<file path="src/rtl/fifo_flush_sched.sv">
// fifo_flush_sched: sequences the nibble-FIFO flush port and holds the flushed word
// in a one-deep valid/ready output register.
module fifo_flush_sched #(
   parameter int TIMEOUT    = 64,
   parameter int GAP_CYCLES = 2,
   parameter int CNT_W      = 16
) (
   input  logic             clk,
   input  logic             reset,
   input  logic             enable_i,
   input  logic             force_flush_i,
   input  logic             fifo_data_avail_i,
   input  logic             fifo_empty_i,
   input  logic             fifo_full_i,
   input  logic [31:0]      fifo_rd_data_i,
   output logic             fifo_flush_o,
   output logic             fifo_rd_valid_o,
   output logic             out_valid_o,
   input  logic             out_ready_i,
   output logic [31:0]      out_data_o,
   output logic [1:0]       flush_reason_o,
   output logic             force_pending_o,
   output logic             busy_o,
   output logic [CNT_W-1:0] flush_count_o
);
   localparam int TW = (TIMEOUT > 0) ? $clog2(TIMEOUT + 1) : 1;
   localparam logic [TW-1:0] TMAX = (TIMEOUT > 0) ? TW'(TIMEOUT - 1) : '0;
   localparam logic [3:0] GMAX = 4'(GAP_CYCLES - 1);
   typedef enum logic [1:0] {IDLE, FLUSH1, FLUSH2, GAP} state_t;
   state_t state_q, state_d;
   logic [TW-1:0] tmo_q, tmo_d;
   logic [3:0] gap_q, gap_d;
   logic flush_q, flush_d, rdv_q, rdv_d, busy_q, busy_d, ov_q, ov_d, force_q, force_d;
   logic [31:0] data_q, data_d;
   logic [1:0] reason_q, reason_d;
   logic [CNT_W-1:0] cnt_q, cnt_d;
   logic idle, force_ok, tmo_hit, trig, start;
   always_comb begin
      idle = state_q == IDLE;
      force_ok = force_q & ~fifo_empty_i;
      tmo_hit = (TIMEOUT != 0) && (tmo_q == TMAX);
      trig = fifo_full_i | fifo_data_avail_i | force_ok | tmo_hit;
      start = idle & enable_i & ~ov_q & trig;
      state_d = start ? FLUSH1 :
                state_q == FLUSH1 ? FLUSH2 :
                state_q == FLUSH2 ? GAP :
                (state_q == GAP && gap_q == GMAX) ? IDLE : state_q;
      gap_d = (state_q == GAP) ? gap_q + 4'd1 : 4'd0;
      flush_d = state_d == FLUSH1 || state_d == FLUSH2;
      rdv_d = state_d == FLUSH2;
      busy_d = state_d != IDLE;
      reason_d = !start ? reason_q : fifo_full_i ? 2'd0 : fifo_data_avail_i ? 2'd1 : force_ok ? 2'd2 : 2'd3;
      // a new request on the flush-entry edge survives for the next flush
      force_d = force_flush_i | (force_q & ~start & ~(idle & fifo_empty_i & enable_i));
      tmo_d = (TIMEOUT == 0 || fifo_empty_i || start) ? '0 : (idle && !tmo_hit) ? tmo_q + 1'b1 : tmo_q;
      data_d = (state_q == FLUSH2) ? fifo_rd_data_i : data_q;
      ov_d = (state_q == FLUSH2) ? 1'b1 : (ov_q & out_ready_i) ? 1'b0 : ov_q;
      cnt_d = (state_q == FLUSH2 && !(&cnt_q)) ? cnt_q + 1'b1 : cnt_q;
   end
   always_ff @(posedge clk or posedge reset) begin
      if (reset) begin
         state_q  <= IDLE;
         tmo_q    <= '0;
         gap_q    <= '0;
         flush_q  <= 1'b0;
         rdv_q    <= 1'b0;
         busy_q   <= 1'b0;
         ov_q     <= 1'b0;
         force_q  <= 1'b0;
         data_q   <= '0;
         reason_q <= '0;
         cnt_q    <= '0;
      end else begin
         state_q  <= state_d;
         tmo_q    <= tmo_d;
         gap_q    <= gap_d;
         flush_q  <= flush_d;
         rdv_q    <= rdv_d;
         busy_q   <= busy_d;
         ov_q     <= ov_d;
         force_q  <= force_d;
         data_q   <= data_d;
         reason_q <= reason_d;
         cnt_q    <= cnt_d;
      end
   end
   assign fifo_flush_o    = flush_q;
   assign fifo_rd_valid_o = rdv_q;
   assign out_valid_o     = ov_q;
   assign out_data_o      = data_q;
   assign flush_reason_o  = reason_q;
   assign force_pending_o = force_q;
   assign busy_o          = busy_q;
   assign flush_count_o   = cnt_q;
endmodule

</file>
<file path="config.mk">
export PLATFORM = ihp-sg13g2
export DESIGN_NAME = fifo_flush_sched
export DESIGN_NICKNAME = d
export VERILOG_FILES = /design/src/rtl/fifo_flush_sched.sv
export SDC_FILE = /design/constraint.sdc
export NUM_CORES = 1
export LEC_CHECK = 0
export ABC_AREA = 1
export BUFFER_PORTS_ARGS = -buffer_cell sg13g2_buf_1
export CAP_MARGIN = 40
export CORE_ASPECT_RATIO = 2
export CORE_MARGIN = 20
export CORE_UTILIZATION = 40
export DETAILED_ROUTE_END_ITERATION = 10
export PLACE_DENSITY = 0.63
export SETUP_SLACK_MARGIN = 0.15
export SLEW_MARGIN = 5
export SYNTH_ARGS = -nofsm -noshare
export SYNTH_HDL_FRONTEND = slang
export SYNTH_SLANG_ARGS = --single-unit
</file>
<file path="constraint.sdc">
create_clock -name clk -period 1.9 [get_ports clk]
set_clock_uncertainty 0.05 [all_clocks]
set_input_delay 0.095 -clock clk [delete_from_list [all_inputs] [get_ports clk]]
set_output_delay 0.095 -clock clk [all_outputs]
set_load 0.01 [all_outputs]
</file>
# Word-level counts from Yosys, hierarchy flattened
# Cells that the tools add are included.
# totals
regBits	68
in_bits	40
output_inout_bits	55
wordCells	62
# classes
add_sub_neg	3
eq_ne	7
mux	12
bitwise_logic	17
n_reduce_logical	12
# op_table
operator	count
16-bit by 1-bit adder with 16-bit output (second input constant)	1
16-bit AND reduction	1
7-bit two-way mux	2
2-bit two-way mux	6
1-bit AND	9
7-bit by 1-bit adder with 7-bit output (second input constant)	1
7-bit by 6-bit == test with 1-bit output (second input constant)	1
2-bit == test (second input constant)	3
2-bit nonzero test	3
4-bit by 1-bit adder with 4-bit output (second input constant)	1
2-bit by 1-bit == test with 1-bit output (second input constant)	2
4-bit by 1-bit == test with 1-bit output (second input constant)	1
4-bit two-way mux	1
1-bit inverter	4
1-bit bitwise OR	4
1-bit logical AND	3
1-bit two-way mux	3
1-bit logical NOT	2
2-bit logical NOT	1
1-bit logical OR	2

# Longest topological paths before layout
# Gate-level depths: netlist (run 1).
# depth
depth_word	9
depth_mapped	11
mapped_depth_nobuf	11

# Least setup slack after synthesis (run 1)
# Ideal clock, no wire load.
# synth_timing
path_type	reg2reg
start	reg cnt_q[0], in the netlist flush_count_o[0]
end	reg cnt_q[9], in the netlist flush_count_o[9]
setup_ns	0.120
arrival_ns	1.545
required_time_ns	1.730
slack_ns	0.185
path_stages_with_launch	11
n_path_buf	1
synth_period_minus_slack_ns	1.715
path_cell_list	dfrbpq_1 -> nand2_2 -> nor3_2 -> nand4_1 -> nor3_2 -> nand4_1 -> nor3_2 -> nand3_1 -> buf_4 -> nand3_1 -> nand2_1
# synth_between
elab_chain_len	3
elab_cells_between_ends	4
classes_between	add/sub (1); reduce/logical (3)
# synth_lines
element	line_no	rtl
start, declared	36	logic [CNT_W-1:0] cnt_q, cnt_d;
start signal, assigned	84	cnt_q <= cnt_d;
parallel branches: the longest is 3 deep, another holds 16-bit by 1-bit adder with 16-bit output	--	
# Several ways; the timed one is not identified.
# A chain may end at the register's enable or synchronous reset.

# Worst setup path after layout (run 1)
# layout_timing
start	reg cnt_q[2], in the netlist flush_count_o[2]
end	reg cnt_q[4], in the netlist flush_count_o[4]
# Same word-level chain as after synthesis.

==> summary.txt, run 1 <==
Status: finished, violations left
Failing checks: max-fanout violations
Post-synthesis register bit count: 68
Vias in the first global route: 2,535
DRT iter0 DRCs: 120
Min Clock Period, post-route: 1.596 ns
Largest net degree at the start of global routing: 17
Fin nets: 487
Dpl cell area: 0.006165 mm²
Startpoint types: flop
Syn Inst Count: 268
CP Max Fanout: 8
RSZ-0062 raised after global routing: no
Final slew viol count: 0
Routed Wire Length: 11,770 µm
# fillers: 667
Via count: 2,458
Switch Pwr: 0.001219 W
Sequential share of power: 48.5%
Post-Syn Nets: 308
Crit-path most repeated cell: nor3_2
CTS tree: built
Grt Metal2 use: 19.11%
Syn_area_per_cell: 20.06 µm²
P_int: 0.004430 W
# rows: 42
# DRC: 0
Setup_tns: 0 ns
Pre-antenna DRT Iters: 4
CP max stage delay: 0.21 ns
Pwr dens: 736.8 mW/mm²
Insertion delay to the later sink of the worst-skew pair: 0.29 ns
Synthesized cell area: 0.005376 mm²
WL Metal3: 4454 µm
Grt Metal3 use: 8.902%
Syn. warnings: 1
Min-delay worst type: in -> reg
Arr. time, crit path: 1.71 ns
Switch share: 21.58%
Number of H-tree levels: 4
Leakage: 390.6 nW
Gpl congestion: 0.5000
Max_slew headroom: 88.24%
VDD IR max: 0.005616 V
Max-cap violations: 0
Top Family by Delay on Critical Path: simple AND/OR/NAND/NOR gates
WL Metal4: 131 µm
Core ar.: 0.01295 mm²
Req. time, crit path: 2.02 ns
Tapcells: 0
Critical path class: reg -> reg
Routed WL per cell: 25.76 µm
Antenna viol nets, final: 0
Slowest CP cell: dfrbpq_1
FF/Latch Area: 0.003335 mm²
Metal4 usage: 0%
Seq/Total Area, Yosys: 61.96%
Gr busiest metal: Metal2
Max-fanout violation count: 1
Finished Core Util: 59.19%
Vias per inst: 5.379
CTS clk-pin slew, worst paths: 0.03 ns
WL Metal2: 7187 µm
Number of buffers created by CTS: 17
First-pass GRT wire length: 17,840 µm
Fmax: 626.7 MHz
Antenna violations before repair: 0
Worst-path cell chain: inv_1, nor3_2, nand4_1, nor3_2, nand4_1, buf_1, nor3_2, nand3_1, buf_4, nand3_1, nand2_1
Synth-to-Final Area Change: 42.63%
Clock power share: 31.5%
Final hold vios: 0
Share of layout cells above drive strength 1: 7.221%
CTS root buf: buf_8
Boundary Pins: 95
Clock buffer depth: 2
Final instance area: 0.007668 mm²
Total Routing Usage GR: 6.758%
Starting Density: 41.50%
Die X: 122.0 µm
Multi-input gate area: 0.001813 mm²
PortBufs: 94
Slew @ Worst Pin: 0.2949 ns
Clk sinks: 68
ANT cells: 0
Die H: 204.0 µm
Period utilization: 83.98%
Yosys cell types: 21
Final HPWL DP: 8825 µm
Grt ovf: 0
Die area: 0.02488 mm²
Worst path bufs/invs: 3
Final setup viols: 0
Crit end category: flop
Combinational fraction of design power: 19.9%
==> final cells by class <==
class	instances	area share, %
timing repair buffer	168	20.54
inverter	24	1.704
clock inverter	12	0.8519
multi-input combinational	168	23.64
clock buffer	17	9.773
sequential	68	43.49
==> through the flow <==
stage	hold WS [ns]	power (W)	cells	worst slack, ns
6_report	0.005932	0.005649	457	0.3044
5_1_grt	0.02614	0.005881	457	0.1499
3_5_place_dp	0.1852	0.003836	382	0.1207
2_1_floorplan	0.1188	0.003420	268	0.1853
4_1_cts	0.009103	0.005675	450	0.1879
3_3_place_gp	0.1844	0.003806	382	0.2096
==> per-layer routing <==
layer | vias to the layer above | part of all wire (%)
Metal1 | 1321 | -
Metal2 | 1109 | 61
Metal5 | - | 0
Metal3 | 28 | 38
Metal4 | 0 | 1.1
==> synthesized netlist by cell type, drive strengths merged <==
master | n | share of area, %
nand3 | 34 | 5.7
xnor2 | 5 | 1.3
nor2b | 8 | 1.3
nand2b | 4 | 0.67
nor4 | 1 | 0.20
buf | 8 | 2.0
dfrbpq | 68 | 62
inv | 24 | 2.4
mux2 | 32 | 11
nand4 | 3 | 0.61
o21ai | 9 | 1.5
a21oi | 6 | 1.0
xor2 | 3 | 0.81
nor2 | 18 | 2.4
nand2 | 31 | 4.3
nor3 | 13 | 2.6
and3 | 1 | 0.24
==> cell usage in the layout, fill, tap and decap left out, types with 4 or more instances in the layout <==
cell | synthesis | final
a21oi_1 | 6 | 6
mux2_1 | 32 | 32
dlygate4sd3_1 | 0 | 37
inv_1 | 24 | 36
nor2b_1 | 8 | 8
dfrbpq_1 | 68 | 66
nand2b_1 | 4 | 4
xnor2_1 | 5 | 5
buf_16 | 0 | 16
buf_2 | 0 | 7
nor2_1 | 18 | 17
o21ai_1 | 9 | 9
nand3_1 | 34 | 34
buf_1 | 4 | 123
nand2_1 | 29 | 29
nor3_1 | 10 | 10
==> worst register-to-register path, stage by stage, from the launching register on <==
cell and delay (ns):
dfrbpq_1 0.21, inv_1 0.07, nor3_2 0.12, nand4_1 0.15, nor3_2 0.12, nand4_1 0.12, buf_1 0.12, nor3_2 0.11
nand3_1 0.15, buf_4 0.13, nand3_1 0.05, nand2_1 0.07
==> kinds of logic after synthesis <==
family	share of synthesized area [%]
XOR/XNOR	2.160
AO/OA/AOI/OAI	2.531
buffers and inverters	4.387
flip-flops	61.96
AND/OR/NAND/NOR	18.16
multiplexers	10.80
==> state kept, by name (all words and copies together), names as in the netlist <==
signal / cells
fifo_flush_o: 1
flush_count_o: 16
fifo_rd_valid_o: 1
out_valid_o: 1
out_data_o: 32
state_q: 2
force_pending_o: 1
flush_reason_o: 2
tmo_q: 7
gap_q: 4
busy_o: 1
==> path summary, 6_finish.rpt <==
check | from | end | slack [ns] | depth (start not counted)
max in group asynchronous | reset | out_data_o[8] | 1.18 | 4
hold reg to reg | tmo_q[6] | tmo_q[6] | 0.23 | 2
min in group asynchronous | reset | busy_o | 0.09 | 2
setup / recovery | flush_count_o[2] | flush_count_o[4] | 0.30 | 11
hold / removal | fifo_empty_i | tmo_q[4] | 0.006 | 4
setup reg to reg | flush_count_o[2] | flush_count_o[4] | 0.30 | 11
==> power groups by stage <==
stage          sequential, W  combinational [W]  clock, W
5_1_grt              0.00278            0.00124   0.00186
3_3_place_gp         0.00274            0.00107         0
6_report             0.00274            0.00113   0.00178
2_1_floorplan        0.00283           0.000594         0
4_1_cts              0.00274            0.00114   0.00180
3_5_place_dp         0.00276            0.00108         0
==> timing repair <==
action	CTS	global route
hold buffers	37	0
gates resized for setup	0	7
pin swaps	0	2
endpoints found under the setup margin	8	14
hold endpoints to repair	36	0
setup buffers	2	7
Power figures use the tool's default switching activity.
==> run 2, diff against run 1 <==
Settings changed: ABC_AREA 1 to 0.
Clock period 1.9 ns to 1.6 ns, I/O delays scaled along.
==> run 2 against run 1 <==
Net effect:
- the run still ends with max-fanout violations unresolved
- clock power rose by 18%
- sequential share of layout area up 0.59 points
- via count decreased by 2.5%
- critical path depth down 5
- register-to-register slack worse by 0.05 ns
- count of clock-buffer cells in the layout stayed put
- hold slack improved by 0.0041 ns
- synthesized cell count shrank 7.1%
- final cell count shrank 6.3%
- flip-flop and latch count unchanged
- non-clock buffer count decreased by 13
- global-route usage down 0.16 points
==> summary.txt, run 2 <==
Reg2reg setup slack: 0.25 ns (-0.05 ns)
CP Max Fanout: 8 (unchanged)
Pre-antenna DRT Iters: 4 (unchanged)
Syn. warnings: 1 (unchanged)
# fillers: 651 (-2.4%)
Die area: 0.02462 mm² (-1.0%)
Routed Wire Length: 11,120 µm (-5.5%)
Synth Flop Type: dfrbpq_1
Syn Inst Count: 249 (-7.1%)
Slowest CP cell: dlygate4sd3_1
DRT iter0 DRCs: 110 (-8.3%)
Final HPWL DP: 8359 µm (-5.3%)
Fin nets: 458 (-6.0%)
ANT cells: 0 (unchanged)
Top Family by Delay on Critical Path: buffers and inverters
CTS clk-pin slew, worst paths: 0.03 ns (about the same)
Gpl congestion: 0.5245 (+4.9%)
Fmax: 742.8 MHz (+19%)
Simple-gate area share of the yosys netlist: 15.81% (-2.3 points)
Area contributors post-synth: dfrbpq_1 63%, mux2_1 13%, nor2_1 2.7%
Clk sinks: 68 (unchanged)
Max reg flops: 32 (unchanged)
Clock buffer depth: 2 (unchanged)
Period utilization: 84.14% (+0.16 points)
Reg2Reg Depth: 6 (-5)
Min-delay worst type: in -> async
Final slew viol count: 0 (unchanged)
Status: finished, violations left
Leakage: 393.3 nW (+0.69%)
Share of the synthesized area in the top cell type: 62.83% (+0.87 points)
Setup_tns: 0 ns (unchanged)
Vias in the first global route: 2,494 (-1.6%)
Startpoint types: flop
Vias per inst: 5.600 (+4.1%)
Tapcells: 0 (unchanged)
First-pass GRT wire length: 17,400 µm (-2.5%)
FF-to-FF Start: state_q[0]
Failing checks: max-fanout violations
Most common cell after layout, fill and taps aside: buf_1
Pwr dens: 898.4 mW/mm² (+22%)
Most frequent cells in the layout: 115 x buf_1, 68 x dfrbpq_1, 37 x mux2_1
Antenna viol nets, final: 0 (unchanged)
CP max stage delay: 0.40 ns (+0.19 ns)
Critical path class: reg -> reg
Slew @ Worst Pin: 0.3092 ns (+0.01432 ns)
Post-synthesis register bit count: 68 (unchanged)
Routed WL per cell: 25.99 µm (+0.88%)
Seq/Total Area, Yosys: 62.83% (+0.87 points)
Post-synthesis mux area share: 12.66% (+1.9 points)
RSZ-0062 raised after global routing: no
Die X: 121.4 µm (-0.47%)
Antenna violations before repair: 0 (unchanged)
Main combinational cell family by area after synthesis: simple AND/OR/NAND/NOR gates
Largest net degree at the start of global routing: 17 (unchanged)
Synthesized cell area: 0.005302 mm² (-1.4%)
Power Total: 0.006789 W (+20%)
Crit end category: flop
Yosys cell types: 26 (+24%)
VDD IR max: 0.006150 V (+9.5%)
Fin worst setup slack: 0.2538 ns (-0.05061 ns)
CTS tree: built
Worst-path cell chain: nor2_2, buf_2, nand4_1, o21ai_1, a221oi_1, dlygate4sd3_1
Worst path bufs/invs: 2 (-1)
Total Routing Usage GR: 6.598% (-0.16 points)
Core ar.: 0.01288 mm² (-0.59%)
CTS root buf: buf_8
Synth-to-Final Area Change: 42.54% (about the same)
Number of buffers created by CTS: 17 (unchanged)
Yosys top cell by area: dfrbpq_1
Starting Density: 41.17% (-0.33 points)
Die H: 202.8 µm (-0.56%)
Via count: 2,397 (-2.5%)
Share of layout cells above drive strength 1: 6.308% (-0.91 points)
Most frequent cell after synthesis: dfrbpq_1
PortBufs: 94 (unchanged)
Xor/xnor cell area share of the yosys netlist: 1.369% (-0.79 points)
# DRC: 0 (unchanged)
Top cells by count, synth: 68 x dfrbpq_1, 37 x mux2_1, 20 x nor2_1
Number of instances in the placed design: 363 (-5.0%)
Insertion delay to the later sink of the worst-skew pair: 0.29 ns (about the same)
Placement Setup Slack: 0.3589 ns (+0.2382 ns)
Max-cap violations: 0 (unchanged)
WHS: 0.009990 ns (+0.004058 ns)
Syn_area_per_cell: 21.29 µm² (+6.1%)
RR Endpoint: flush_reason_o[0]
Final hold vios: 0 (unchanged)
Number of H-tree levels: 4 (unchanged)
Finished Layout Cells: 428 (-6.3%)
Boundary Pins: 95 (unchanged)
Arr. time, crit path: 1.47 ns (-0.24 ns)
Max-fanout violation count: 1 (unchanged)
Min Clock Period, post-route: 1.346 ns (-0.2494 ns)
Grt ovf: 0 (unchanged)
Post-Syn Nets: 289 (-6.2%)
Final setup viols: 0 (unchanged)
Post-CTS Setup Inserts: 0 (-2)
# rows: 42 (unchanged)
Max_slew headroom: 87.67% (-0.57 points)
Post-synthesis compound-gate area fraction: 4.996% (+2.5 points)
Req. time, crit path: 1.72 ns (-0.30 ns)
-- run 2: cell families (layout without fill, tap and decap cells) --
group	count (synthesis)	count (layout)
DFF	68	68
AOI/OAI and AO/OA	28	28
and+or+nand+nor	90	90
xor gates and xnor gates	5	5
buffers and inverters	21	200
muxes	37	37
-- run 2: cell type report --
class                   instances  area, µm²  area share [%]
clock buffers                  17      749.3           9.916
inverters                      16      88.91           1.176
multi-input cells             160       1858           24.59
repair buffers                155       1464           19.38
clock inverters                12      65.32          0.8643
flip-flops and latches         68       3331           44.08
-- run 2: repair_timing --
action | 4_1_cts | 5_1_grt
setup endpoints to repair | 0 | 1
gates resized for setup | 0 | 4
hold endpoints to repair | 35 | 0
hold buffers | 36 | 0
-- run 2: through the flow --
step / util (%) / area (µm²)
2_1_floorplan: - / 5303
3_3_place_gp: 47.69 / 6142
6_report: 58.68 / 7557
3_5_place_dp: 47.69 / 6142
4_1_cts: 58.58 / 7544
5_1_grt: 58.68 / 7557
-- run 2: worst max path at each step --
stage                      from           endpoint  slack, ns  cells after the start
2_1_floorplan  flush_count_o[1]  flush_count_o[14]       0.40                      4
3_3_place_gp         state_q[1]  flush_count_o[14]       0.38                      4
6_report             state_q[0]  flush_reason_o[0]       0.25                      6
3_5_place_dp         state_q[1]   flush_count_o[9]       0.36                      4
4_1_cts              state_q[0]  flush_reason_o[0]       0.19                      6
5_1_grt              state_q[0]  flush_reason_o[0]       0.15                      6
-- run 2: power by group --
group / total, W / switching, W / internal (W)
Clock: 0.00210 / 0.000588 / 0.00152
Sequential: 0.00337 / 0.000241 / 0.00312
Combinational: 0.00132 / 0.000639 / 0.000681
Total: 0.00679 / 0.00147 / 0.00532
-- run 2: worst register-to-register path, stage by stage, from the launching register on --
cell and delay, ns:
dfrbpq_1 0.23, nor2_2 0.10, buf_2 0.13, nand4_1 0.17, o21ai_1 0.07, a221oi_1 0.08
dlygate4sd3_1 0.40
-- run 2: layer usage --
layer   part of all wire (%)  track usage, %  routed length (µm)  vias up
Metal5                     0               0                   0        -
Metal1                     -               -                   -     1289
Metal3                    39           8.882                4297       42
Metal2                    60           18.44                6647     1066
Metal4                   1.6               0                 179        0
==> run 3, diff against run 2 <==
Settings changed: PLACE_DENSITY 0.63 to 0.66.
Clock period 1.6 ns to 1.1 ns, I/O delays scaled along.
==> run 3 against run 2 <==
Net effect:
- the flow still finishes with violations (max-fanout violations)
- register-to-register slack lost 0.24 ns
- sequential share of layout area fell by 4.8 points
- hold slack better by 0.027 ns
- sequential power up 45%
- final cell count increased by 15%
- combinational power grew 100%
- fmax grew 24%
==> summary.txt, run 3 (synthesized netlist as in run 2, its figures left out) <==
Final setup viols: 0 (unchanged)
Final instance area: 0.008531 mm² (+13%)
Final slew viol count: 0 (unchanged)
Routed Wire Length: 12,960 µm (+16%)
Synth-to-Final Area Change: 60.92%
Status: finished, violations left
Die area: 0.02462 mm² (unchanged)
Crit-path most repeated cell: buf_1
Worst path bufs/invs: 3 (+1)
Max-cap violations: 0 (unchanged)
Starting Density: 41.17% (unchanged)
Dpl cell area: 0.006410 mm² (+4.4%)
Insertion delay to the later sink of the worst-skew pair: 0.29 ns (about the same)
Slew @ Worst Pin: 0.2302 ns (-0.07906 ns)
Critical path class: reg -> reg
RSZ-0062 raised after global routing: yes
Min Clock Period, post-route: 1.088 ns (-0.2579 ns)
RR Endpoint: flush_count_o[8]
Via count: 2,647 (+10%)
Reg2Reg Depth: 7 (+1)
Gpl congestion: 0.5159 (-1.6%)
First-pass GRT wire length: 19,110 µm (+9.8%)
Antenna violations before repair: 0 (unchanged)
Routed WL per cell: 26.23 µm (+0.93%)
ANT cells: 0 (unchanged)
Switch share: 22.34% (+0.71 points)
Fmax: 918.8 MHz (+24%)
# DRC: 0 (unchanged)
Crit end category: flop
Vias per inst: 5.358 (-4.3%)
Hold endpoint: flush_reason_o[1]
Req. time, crit path: 1.22 ns (-0.50 ns)
Combinational fraction of design power: 25.1% (+5.7 points)
Number of buffers created by CTS: 17 (unchanged)
Grt ovf: 0 (unchanged)
CTS root buf: buf_8
Sequential share of power: 45.5% (-4.1 points)
Reg2reg setup slack: 0.01 ns (-0.24 ns)
Vias in the first global route: 2,678 (+7.4%)
Clock power share: 29.4% (-1.6 points)
Final HPWL DP: 8588 µm (+2.7%)
Period utilization: 98.94% (+15 points)
Share of layout cells above drive strength 1: 16.60% (+10 points)
Final hold vios: 0 (unchanged)
Core ar.: 0.01288 mm² (unchanged)
Startpoint types: flop
Arr. time, crit path: 1.21 ns (-0.26 ns)
# rows: 42 (unchanged)
P_int: 0.008321 W (+56%)
CP max stage delay: 0.18 ns (-0.22 ns)
Largest net degree at the start of global routing: 17 (unchanged)
Gr busiest metal: Metal2
Setup_tns: 0 ns (unchanged)
Pwr dens: 1256 mW/mm² (+40%)
Number of H-tree levels: 4 (unchanged)
Clock buffer depth: 2 (unchanged)
Fin worst setup slack: 0.01167 ns (-0.2421 ns)
VDD IR max: 0.01178 V (+91%)
Total Routing Usage GR: 7.235% (+0.64 points)
Grt Metal2 use: 20.21% (+1.8 points)
Antenna viol nets, final: 0 (unchanged)
Top Family by Delay on Critical Path: buffers and inverters
Tapcells: 0 (unchanged)
Worst-path cell chain: nand3b_1, buf_1, nor3_2, buf_2, buf_1, nand2_2, mux2_1
Leakage: 354.2 nW (-9.9%)
Metal4 usage: 0% (unchanged)
Clk sinks: 68 (unchanged)
Power Total: 0.01071 W (+58%)
Pre-antenna DRT Iters: 4 (unchanged)
CTS clk-pin slew, worst paths: 0.03 ns (about the same)
Die X: 121.4 µm (unchanged)
# fillers: 589 (-9.5%)
DRT iter0 DRCs: 115 (+4.5%)
FF-to-FF Start: state_q[0]
Max_slew headroom: 90.82% (+3.2 points)
HP Start: fifo_empty_i
Slowest CP cell: dfrbpq_2
WHS: 0.03708 ns (+0.02709 ns)
Failing checks: max-fanout violations
Fin nets: 521 (+14%)
Switch Pwr: 0.002394 W (+63%)
Min-delay worst type: in -> reg
Die H: 202.8 µm (unchanged)
Most common cell after layout, fill and taps aside: buf_1
Most frequent cells in the layout: 151 x buf_1, 59 x dfrbpq_1, 37 x mux2_1, 37 x dlygate4sd3_1, 27 x inv_1
Max-fanout violation count: 1 (unchanged)
Placement Setup Slack: -0.009144 ns (-0.3681 ns)
PortBufs: 94 (unchanged)
Boundary Pins: 95 (unchanged)
Grt Metal3 use: 9.748% (+0.87 points)
Max reg flops: 32 (unchanged)
CP Max Fanout: 4 (-4)
CTS tree: built
Hold Path Stages: 4
[run 3: cell count changes in the layout (fill, tap and decap cells not counted), moves of 4 or more]
cell      delta
nor3_1       -4
a21oi_1      -5
buf_2       +15
dfrbpq_1     -9
nor4_2       +4
nor4_1       -4
buf_16       +5
buf_1       +36
dfrbpq_2     +9
a21oi_2      +5
nor3_2       +4
buf_8        +8
[run 3: worst reg2reg max path, stage by stage (launching register included)]
cell      delay (ns)
dfrbpq_2        0.18
nand3b_1        0.16
buf_1           0.12
nor3_2          0.09
buf_2           0.11
buf_1           0.08
nand2_2         0.05
mux2_1          0.13
[run 3: timing repair]
action / in CTS / in global routing
hold endpoints to repair: 38 / 0
setup buffers: 20 / 14
gates resized for setup: 25 / 33
hold buffers: 37 / 0
pin swaps: 21 / 13
endpoints found under the setup margin: 56 / 57
[run 3: stage by stage]
stage	cells	utilization (%)
after CTS	480	63.23
final	494	66.24
after global placement	391	49.77
after global routing	494	66.24
after floorplan	249	-
after detailed placement	391	49.77
[run 3: area by class of cell]
type | count | area [µm²] | area share, %
Multi-Input combinational cell | 160 | 1972 | 23.12
Timing Repair Buffer | 218 | 2286 | 26.80
Clock inverter | 12 | 65.32 | 0.7656
Clock buffer | 20 | 771.1 | 9.039
Inverter | 16 | 88.91 | 1.042
Sequential cell | 68 | 3348 | 39.24
[run 3: power by group through the flow]
stage	registers (W)	clock network (W)	logic (W)
after floorplan	0.00503	0	0.000989
after global placement	0.00484	0	0.00200
after detailed placement	0.00485	0	0.00203
after CTS	0.00483	0.00316	0.00227
after global routing	0.00494	0.00329	0.00292
final	0.00488	0.00315	0.00269
[run 3: how the worst max path moves through the flow]
stage / from / endpoint / slack, ns / cells after the start
after detailed placement: state_q[0] / flush_count_o[14] / -0.009 / 4
after CTS: flush_count_o[9] / flush_count_o[14] / 0.04 / 5
after floorplan: flush_count_o[0] / flush_count_o[9] / -0.05 / 4
after global routing: state_q[0] / flush_count_o[9] / -0.04 / 6
final: state_q[0] / flush_count_o[8] / 0.01 / 7
after global placement: state_q[0] / flush_count_o[14] / 0.04 / 4
[run 3: routing by layer]
layer   up-vias  routed length [µm]
Metal1     1412                   -
Metal5        -                   0
Metal2     1201                7793
Metal4        0                 114
Metal3       34                5049
